--- src/rtl/waterfall_led_driver.sv ---
// Waterfall LED driver: synchronises a slow position input, keeps a decaying
// brightness trail per LED and renders it with a 4-phase PWM.
module waterfall_led_driver #(
  parameter int unsigned PRESCALE = 256
) (
  input  logic       clk,
  input  logic       clr,
  input  logic [2:0] pos,
  input  logic       blank,
  output logic [7:0] led,
  output logic       dir,
  output logic       step
);

  localparam int unsigned CW = (PRESCALE > 1) ? $clog2(PRESCALE) : 1;
  localparam logic [CW-1:0] CNT_MAX = CW'(PRESCALE - 1);

  logic [2:0]    s1, s2, s3;
  logic [2:0]    cur_pos;
  logic [1:0]    lvl     [8];
  logic [1:0]    lvl_nxt [8];
  logic [CW-1:0] cnt;
  logic [1:0]    ph;
  logic          accept;
  logic [7:0]    led_nxt;

  // A position counts only once two consecutive synchronised samples agree.
  assign accept = (s2 == s3) && (s2 != cur_pos);

  // NOTE: every always_comb output gets a default first, so no path can infer a latch.
  always_comb begin
    for (int i = 0; i < 8; i++) begin
      lvl_nxt[i] = lvl[i];
      if (accept) lvl_nxt[i] = (lvl[i] == 2'd0) ? 2'd0 : lvl[i] - 2'd1;
    end
    if (accept) lvl_nxt[s2] = 2'd3;
  end

  always_comb begin
    led_nxt = '0;
    for (int i = 0; i < 8; i++)
      led_nxt[i] = !blank && ((lvl[i] == 2'd3) || (lvl[i] > ph));
  end

  // NOTE: sequential state uses non-blocking assignments only; the small level
  // array is reset explicitly because the trail must restart from LED 0.
  always_ff @(posedge clk) begin
    if (clr) begin
      s1      <= '0;
      s2      <= '0;
      s3      <= '0;
      cur_pos <= '0;
      for (int i = 0; i < 8; i++) lvl[i] <= (i == 0) ? 2'd3 : 2'd0;
      cnt     <= '0;
      ph      <= '0;
      dir     <= 1'b1;
      step    <= 1'b0;
      led     <= '0;
    end else begin
      s1 <= pos;
      s2 <= s1;
      s3 <= s2;
      for (int i = 0; i < 8; i++) lvl[i] <= lvl_nxt[i];
      step <= accept;
      if (accept) begin
        cur_pos <= s2;
        dir     <= (s2 > cur_pos);
      end
      if (cnt == CNT_MAX) begin
        cnt <= '0;
        ph  <= ph + 2'd1;
      end else begin
        cnt <= cnt + CW'(1);
      end
      led <= led_nxt;
    end
  end

endmodule

--- config.mk ---
export PLATFORM = asap7
export DESIGN_NAME = waterfall_led_driver
export DESIGN_NICKNAME = d
export VERILOG_FILES = /design/src/rtl/waterfall_led_driver.sv
export SDC_FILE = /design/constraint.sdc
export NUM_CORES = 1
export LEC_CHECK = 0
export BUFFER_PORTS_ARGS = -buffer_cell BUFx2_ASAP7_75t_R
export CAP_MARGIN = 20
export CELL_PAD_IN_SITES_DETAIL_PLACEMENT = 1
export CELL_PAD_IN_SITES_GLOBAL_PLACEMENT = 1
export CORE_MARGIN = 1.5
export CORE_UTILIZATION = 50
export CORNER = TC
export DETAILED_ROUTE_END_ITERATION = 10
export GPL_TIMING_DRIVEN = 0
export PLACE_DENSITY = 0.92
export SLEW_MARGIN = 5
export SYNTH_ARGS = -nofsm -noshare
export SYNTH_HDL_FRONTEND = slang
export SYNTH_SLANG_ARGS = --single-unit
--- constraint.sdc ---
# times in ps, capacitances in fF
create_clock -name clk -period 390 [get_ports clk]
set_clock_uncertainty 15 [all_clocks]
set_input_delay 78 -clock clk [delete_from_list [all_inputs] [get_ports clk]]
set_output_delay 78 -clock clk [all_outputs]
set_load 5 [all_outputs]
==> results_dict.tcl, run 1 <==
set metrics [dict create \
    dieArea_um2 118 \
    track_usage_pct 5.72 \
    p_leak_nw 30.2 \
    synth_most_common_cell "DFFHQNx1" \
    p_per_area_nw_per_um2 9080 \
    grt_pass1_vias 1956 \
    cp-start-kind "flop" \
    wl_per_cell_um 1.76 \
    async_flop_share_pct 0 \
    clk_latency_ps 59 \
    diodes 0 \
    gr-total-overflow 0 \
    max_cap_viol_count 0 \
    area_growth_pct 12.1 \
    holdCritPathClass "in -> reg" \
    cts_tree "done" \
    synth_seq_area_share_pct 45.5 \
    cts_inserted_buffers 5 \
    ys_warn_count 1 \
    core_um2 59.2 \
    critical_path_class "reg -> reg" \
    clk_pin_slew_ps 49 \
    power.total_mw 0.313 \
    drt_iter0_drc 71 \
    post-route-drc-count 0 \
    firstDrtPassIters 4 \
    setup-violations-final 0 \
    hpwl_um 406 \
    die_w_um 10.8 \
    cts_buffer_depth 2 \
    gp_congestion 0.514 \
    routed_wl_um 539 \
    r2r-end "lvl[1][4]" \
    avgSynthCellArea_um2 0.136 \
    start_util_pct 52.0 \
    cp.required_ps 434 \
    cts_sinks 48 \
    tightest_slew_ps 78.0 \
    slew_headroom_pct 75.6 \
    root_buffer "BUFx2" \
    r2r.worst_path.cells 6 \
    via_per_inst 6.51 \
    hold_path_depth 2 \
    netlist_top_cells_count "DFFHQNx1 (48), INVx1 (33), OR3x1 (21)" \
    vdd_drop_max_mv 1.94 \
    arrival_ps 326 \
    synthFlopType "DFFHQNx1" \
    dieHeight_um 10.8 \
    yosysTopAreaCell "DFFHQNx1" \
    ctsHoldBuffers 0 \
    drive_gt1_share_pct 31.2 \
    clock.fmax_mhz 3540 \
    grt_pass1_wl_um 902 \
    min_period_over_period_pct 72.3 \
    hold_violations 0 \
    status "finished, final reports clean" \
    reg2reg_slack_ps 108 \
    h-tree-depth 2 \
    cts_setup_buffers 0 \
    cts_resized 0 \
    fin_nets 255 \
    place_area_um2 33.5 \
    grt_max_degree 17 \
    io_buffers 15 \
    ys_ff_latch 48 \
    slew_violations 0 \
    period_needed_ps 282 \
    min_to "s1[1]" \
    synth_area_um2 30.8 \
    finalHoldWorstSlack_ps 13.6 \
    ant_nets 0 \
    min_from "pos[1]" \
    worstSetupEndpointType "flop" \
    yosysTopAreaCellShare_pct 45.5 \
    synth_nets 233 \
    synth_cells 227 \
    rows 28 \
    rsz0062_at_grt "no" \
    final_area_um2 34.5 \
    path_max_fanout 10 \
    ios 16 \
    synth_area_leaders "DFFHQNx1 (45%), OR3x1 (6.0%), NOR2x1 (5.4%), INVx1 (4.7%), AO21x1 (4.0%)" \
    fin_setup_tns_ps 0 \
    ys_types 30 \
    r2r_start "s2[2]" \
    vias 1991 \
    fillers 412 \
]
-- layout make-up --
type                       count  area (um^2)  area share [%]
tap                           56         1.63            4.73
clock buffer                   6        0.802            2.32
timing repair buffer          15         1.09            3.17
sequential                    48         14.0            40.6
clock inverter                 2        0.190           0.549
buffer                        12         1.22            3.55
inverter                      33         1.44            4.18
multi-input combinational    134         14.1            40.9
-- state kept, by name (all words and copies together), names as in the netlist --
signal	flops
s1	3
step	1
lvl	16
cur_pos	3
cnt	8
s3	3
dir	1
ph	2
s2	3
led	8
-- per-layer routing --
layer	up-vias	wire length (um)	GRT usage (%)
M1	816	-	-
M2	1055	207	11.8
M3	105	282	12.4
M4	15	40	1.99
M5	0	9	1.30
M6	0	0	0
M7	-	0	0
-- power by group --
part           internal [mW]  switching [mW]  total [mW]
Combinational         0.0296          0.0299      0.0595
Clock                 0.0415          0.0510      0.0926
Sequential             0.155         0.00571       0.161
Total                  0.226          0.0867       0.313
-- critical path: stages, from the launching register on --
cell      delay, ps
DFFHQNx1         70
BUFx6f           28
XOR2x1           27
NOR3x1           35
BUFx3            38
OR3x1            31
OA211x2          35
-- worst max path at each step --
stage               slack, ps  cells past startpoint         to  startpoint
finish                    108                      6  lvl[1][4]       s2[2]
global route              102                      5  lvl[0][2]       s2[1]
CTS                       110                      5  lvl[1][2]       s2[1]
detailed placement        117                      5  lvl[1][2]       s2[1]
global placement          117                      5  lvl[0][6]       s2[1]
floorplan                 133                      6  lvl[0][5]       s2[2]
-- placed cells by master (no fill, tap or decap), types with 2 or more instances in the layout --
cell type and n:
OA21x2 8, OR3x1 21, DFFHQNx1 48, XOR2x1 2, AND3x1 9, XOR2x2 5, XNOR2x2 2, NAND2x1 6
AO21x1 14, BUFx2 28, AND2x2 8, AO33x2 4, OR2x2 2, OAI21x1 4, NOR3x1 2, OA211x2 10
NOR2x1 19, AO32x1 10, INVx1 33, BUFx6f 2
-- cell families after synthesis --
logic type	Yosys count	share of synthesized area (%)
AO/OA/AOI/OAI	55	20.4
XOR/XNOR	9	4.78
buffers and inverters	45	8.67
flip-flops	48	45.5
AND/OR/NAND/NOR	70	20.7
-- stage by stage --
| stage | instances | utilization [%] | worst slack, ps |
|---|---|---|---|
| 4_1_cts | 306 | 58.3 | 110 |
| 6_report | 306 | 58.3 | 108 |
| 3_5_place_dp | 298 | 56.6 | 117 |
| 3_3_place_gp | 298 | 56.6 | 117 |
| 5_1_grt | 306 | 58.3 | 102 |
| 2_1_floorplan | 227 | - | 133 |
Power figures use the tool's default switching activity.
==> inputs of run 2 (changes only) <==
--- a/config.mk
+++ b/config.mk
@@ -10,11 +10,11 @@
 export CELL_PAD_IN_SITES_DETAIL_PLACEMENT = 1
 export CELL_PAD_IN_SITES_GLOBAL_PLACEMENT = 1
 export CORE_MARGIN = 1.5
-export CORE_UTILIZATION = 50
+export CORE_UTILIZATION = 43
 export CORNER = TC
 export DETAILED_ROUTE_END_ITERATION = 10
 export GPL_TIMING_DRIVEN = 0
-export PLACE_DENSITY = 0.92
+export PLACE_DENSITY = 0.85
 export SLEW_MARGIN = 5
 export SYNTH_ARGS = -nofsm -noshare
 export SYNTH_HDL_FRONTEND = slang
==> constraint.sdc (replaced) <==
# times in ps, capacitances in fF
create_clock -name clk -period 250 [get_ports clk]
set_clock_uncertainty 15 [all_clocks]
set_input_delay 50 -clock clk [delete_from_list [all_inputs] [get_ports clk]]
set_output_delay 50 -clock clk [all_outputs]
set_load 5 [all_outputs]
==> run 2 against run 1 <==
The flow now finishes with violations (negative setup slack). Worst hold slack worse by 11 ps. Fmax is 6.8% higher. Die area is 12% higher. Combinational power is 98% higher. Sequential share of layout area is 2.6 points lower.
==> results_dict.tcl, run 2 (synthesis gave the netlist of run 1 again) <==
set metrics [dict create \
    cts_inserted_buffers 5 \
    post-route-drc-count 0 \
    clock.fmax_mhz 3790 \
    finalHoldWorstSlack_ps 3.00 \
    wl_per_cell_um 1.85 \
    tightest_slew_ps 78.3 \
    ios 16 \
    track_usage_pct 5.47 \
    clk_pin_slew_ps 46 \
    drive_gt1_share_pct 39.0 \
    root_buffer "BUFx2" \
    arrival_ps 310 \
    start_util_pct 45.1 \
    max_flop_register "lvl" \
    diodes 0 \
    grt_pass1_vias 2017 \
    cts_buffer_depth 2 \
    cp-start-kind "flop" \
    gp_congestion 0.556 \
    cts_sinks 48 \
    final_common_cell "DFFHQNx1" \
    dieArea_um2 131 \
    area_growth_pct 19.8 \
    fillers 477 \
    ant_nets 0 \
    grt_pass1_wl_um 949 \
    critical_path_class "reg -> reg" \
    hold_violations 0 \
    power.total_mw 0.478 \
    clk_latency_ps 59 \
    fin_ws_ps -14.1 \
    final_cell_mix "DFFHQNx1 (48), INVx1 (31), BUFx2 (30)" \
    p_leak_nw 33.7 \
    vdd_drop_max_mv 2.94 \
    slew_headroom_pct 75.5 \
    grt_max_degree 16 \
    p_per_area_nw_per_um2 13000 \
    die_w_um 11.5 \
    largest_registers "lvl (16), cnt (8), led (8)" \
    h-tree-depth 2 \
    worstSetupEndpointType "flop" \
    cp.required_ps 296 \
    via_per_inst 6.57 \
    rsz0062_at_grt "yes" \
    holdCritPathClass "in -> reg" \
    cts_tree "done" \
    dieHeight_um 11.5 \
    path_max_fanout 4 \
    violations "negative setup slack" \
    core_um2 68.2 \
    rows 30 \
    fin_nets 277 \
    drt_iter0_drc 61 \
    vias 2182 \
    max_cap_viol_count 0 \
    gr-total-overflow 0 \
    setup-violations-final 16 \
    period_needed_ps 264 \
    min_period_over_period_pct 106 \
    dpl_worst_slack_ps -21.3 \
    hpwl_um 381 \
    io_buffers 15 \
    routed_wl_um 613 \
    firstDrtPassIters 4 \
    largest_reg_flops 16 \
    slew_violations 0 \
    status "finished, violations left" \
]
## run 2: cell count changes in the layout (fill, tap and decap cells not counted), moves of 2 or more
cell and change:
INVx2 +2, BUFx6f +8, BUFx2 +2, BUFx3 +12, INVx1 -2
## run 2: area by class of cell
cell class | instances | area [um^2] | area share [%]
clock buffer | 6 | 0.481 | 1.30
tap | 60 | 1.75 | 4.74
sequential | 48 | 14.0 | 37.9
inverter | 33 | 1.47 | 3.99
multi-input combinational | 134 | 14.3 | 38.9
timing repair buffer | 37 | 3.25 | 8.81
clock inverter | 2 | 0.175 | 0.474
buffer | 12 | 1.43 | 3.87
## run 2: what timing repair did
item,CTS,global route
hold buffers,4,0
pin swaps,12,5
resized for setup,7,9
setup buffers,11,5
setup endpoints to repair,19,18
hold endpoints to repair,4,0
cloned,1,1
## run 2: through the flow
step / area (um^2) / util, % / instances / TNS (ps)
2_1_floorplan: 30.8 / - / 227 / -47.5
3_3_place_gp: 33.7 / 49.3 / 302 / -230
3_5_place_dp: 33.7 / 49.3 / 302 / -263
4_1_cts: 36.0 / 52.7 / 326 / -86.8
5_1_grt: 36.9 / 54.1 / 332 / -188
6_report: 36.9 / 54.1 / 332 / -141
## run 2: worst paths after layout
check | start | cells after the start | to | slack (ps)
max | s2[1] | 5 | lvl[0][5] | -14
min | pos[2] | 3 | s1[2] | 3
max reg2reg | s2[1] | 5 | lvl[0][5] | -14
min reg2reg | s1[2] | 1 | s2[2] | 34
## run 2: routing by layer
layer | up-vias | track usage [%] | wire (um) | share of wire, %
M7 | - | 0 | 0 | 0
M6 | 0 | 0 | 0 | 0
M1 | 858 | - | - | -
M2 | 1208 | 11.6 | 233 | 38
M5 | 0 | 1.14 | 12 | 2.0
M4 | 17 | 1.82 | 43 | 7.0
M3 | 99 | 11.7 | 324 | 53
## run 2: power by group
part           total (mW)  internal (mW)  switching, mW
clock               0.110         0.0321         0.0774
combinational       0.118         0.0633         0.0547
sequential          0.251          0.242        0.00822
## run 2: worst max-delay path, stage by stage, from the launching register on
cell      delay (ps)
DFFHQNx1          73
XOR2x2            40
OR3x2             46
BUFx3             26
OR3x1             28
AO33x2            38
==> inputs of run 3 (changes only) <==
--- a/config.mk
+++ b/config.mk
@@ -15,6 +15,7 @@
 export DETAILED_ROUTE_END_ITERATION = 10
 export GPL_TIMING_DRIVEN = 0
 export PLACE_DENSITY = 0.85
+export SETUP_SLACK_MARGIN = 40.0
 export SLEW_MARGIN = 5
 export SYNTH_ARGS = -nofsm -noshare
 export SYNTH_HDL_FRONTEND = slang
==> run 3 against run 2 <==
Cell count up 1.5%. Critical path type unchanged. Die area unchanged. The run still ends with negative setup slack unresolved. Highest routed layer unchanged. Clock power about the same.
==> results_dict.tcl, run 3 (synthesis gave the netlist of run 1 again) <==
set metrics [dict create \
    status "finished, violations left" \
    violations "negative setup slack" \
    routed_wl_um 618 \
    tightest_slew_ps 71.8 \
    min_period_over_period_pct 106 \
    r2r.worst_path.cells 6 \
    cts_inserted_buffers 5 \
    gp_congestion 0.559 \
    dieArea_um2 131 \
    drt_iter0_drc 39 \
    fillers 462 \
    core_um2 68.2 \
    cts_buffer_depth 2 \
    r2r-end "lvl[0][5]" \
    worstPathCellList "BUFx6f > XOR2x1 > OR3x2 > AND2x4 > BUFx12f > AO33x2" \
    critical_path_class "reg -> reg" \
    gr-total-overflow 0 \
    ant_nets 0 \
    max_cap_viol_count 0 \
    cts_tree "done" \
    fin_ws_ps -15.5 \
    setup-violations-final 19 \
    grt_pass1_vias 2143 \
    via_per_inst 6.50 \
    fin_nets 282 \
    startpoint "s2[2]" \
    cp-endpoint "lvl[0][5]" \
    hold_violations 0 \
    period_needed_ps 265 \
    slew_violations 0 \
    p_per_area_nw_per_um2 12500 \
    area_growth_pct 22.5 \
    regArea_um2 14.0 \
    root_buffer "BUFx2" \
    reg2reg_slack_ps -15 \
    vdd_drop_max_mv 3.20 \
    p_leak_nw 35.7 \
    final_cell_mix "DFFHQNx1 (48), INVx1 (31), BUFx3 (26)" \
    ios 16 \
    grt_pass1_wl_um 1010 \
    largest_reg_flops 16 \
    worstSetupEndpointType "flop" \
    rows 30 \
    fin_setup_tns_ps -165 \
    path_max_fanout 5 \
    io_buffers 15 \
    dieHeight_um 11.5 \
    post-place-cells 302 \
    vias 2192 \
    wl_per_cell_um 1.83 \
    hpwl_um 399 \
    firstDrtPassIters 4 \
    post-route-drc-count 0 \
    cts_sinks 48 \
    multi_input_area_um2 14.3 \
    arrival_ps 310 \
    fin_cells 337 \
    track_usage_pct 5.81 \
    die_w_um 11.5 \
    final_common_cell "DFFHQNx1" \
    rsz0062_at_grt "yes" \
    diodes 0 \
    holdCritPathClass "in -> reg" \
    largest_registers "lvl (16), cnt (8), led (8)" \
    start_util_pct 45.1 \
    clk_latency_ps 61 \
    cpPeakStageDelay_ps 69 \
    grt_max_degree 17 \
    clk_pin_slew_ps 51 \
    clock.fmax_mhz 3770 \
    r2r_start "s2[2]" \
    slew_headroom_pct 77.6 \
    h-tree-depth 2 \
    finalHoldWorstSlack_ps 4.57 \
    crit_slowest_cell "DFFHQNx1" \
    max_flop_register "lvl" \
    cp-start-kind "flop" \
    drive_gt1_share_pct 40.1 \
    cp.required_ps 295 \
]
run 3: cell types whose count changed in the layout (fill, tap and decap cells not counted), sizes merged:
| cell | previous run | this run |
|---|---|---|
| BUF | 55 | 59 |
| CKINVDC | 0 | 1 |
run 3: how the worst min path moves through the flow:
stage          startpoint     to  slack [ps]  cells past startpoint
3_5_place_dp        s1[2]  s2[2]          35                      1
2_1_floorplan         clr  s3[2]          33                      1
3_3_place_gp        s1[1]  s2[1]          34                      1
4_1_cts            pos[1]  s1[1]           1                      3
5_1_grt               clr  s3[2]           4                      3
6_report              clr  s3[2]           5                      3
run 3: layout make-up:
| cell class | count | area share (%) |
|---|---|---|
| flip-flops and latches | 48 | 37.1 |
| repair buffers | 42 | 10.4 |
| plain buffers | 12 | 3.75 |
| inverters | 33 | 3.91 |
| clock inverters | 3 | 1.24 |
| clock buffers | 5 | 0.967 |
| well taps | 60 | 4.64 |
| multi-input cells | 134 | 38.0 |
run 3: where the power goes:
part           switching [mW]  internal [mW]
clock network          0.0798         0.0271
logic                  0.0534         0.0616
registers             0.00816          0.242
total                   0.141          0.331
run 3: timing repair:
item | 4_1_cts | 5_1_grt
setup buffers | 15 | 4
resized for setup | 26 | 0
hold endpoints to repair | 4 | 3
setup endpoints to repair | 37 | 40
cloned | 1 | 0
hold buffers | 4 | 3
pin swaps | 17 | 4
run 3: metrics by stage:
| step | cell area [um^2] | utilization [%] | total power, mW | setup WS (ps) |
|---|---|---|---|---|
| final | 37.7 | 55.3 | 0.472 | -15.5 |
| after CTS | 37.1 | 54.4 | 0.470 | -8.67 |
| after floorplan | 30.9 | - | 0.342 | -6.45 |
| after global placement | 33.8 | 49.5 | 0.354 | -20.8 |
| after global routing | 37.7 | 55.3 | 0.486 | -18.0 |
| after detailed placement | 33.8 | 49.5 | 0.356 | -21.6 |
run 3: worst max-delay path, delay by kind of cell, from the launching register on:
family,cells,cell delay (ps)
buffers and inverters,2,43
and+or+nand+nor,2,71
DFF,1,69
AOI/OAI and AO/OA,1,37
xor gates and xnor gates,1,27
run 3: routing by layer:
metal | track usage [%] | wire, um | up-vias
M1 | - | - | 867
M2 | 12.0 | 232 | 1194
M3 | 12.5 | 325 | 109
M4 | 1.97 | 45 | 22
M5 | 1.51 | 16 | 0
M6 | 0 | 0 | 0
M7 | 0 | 0 | -
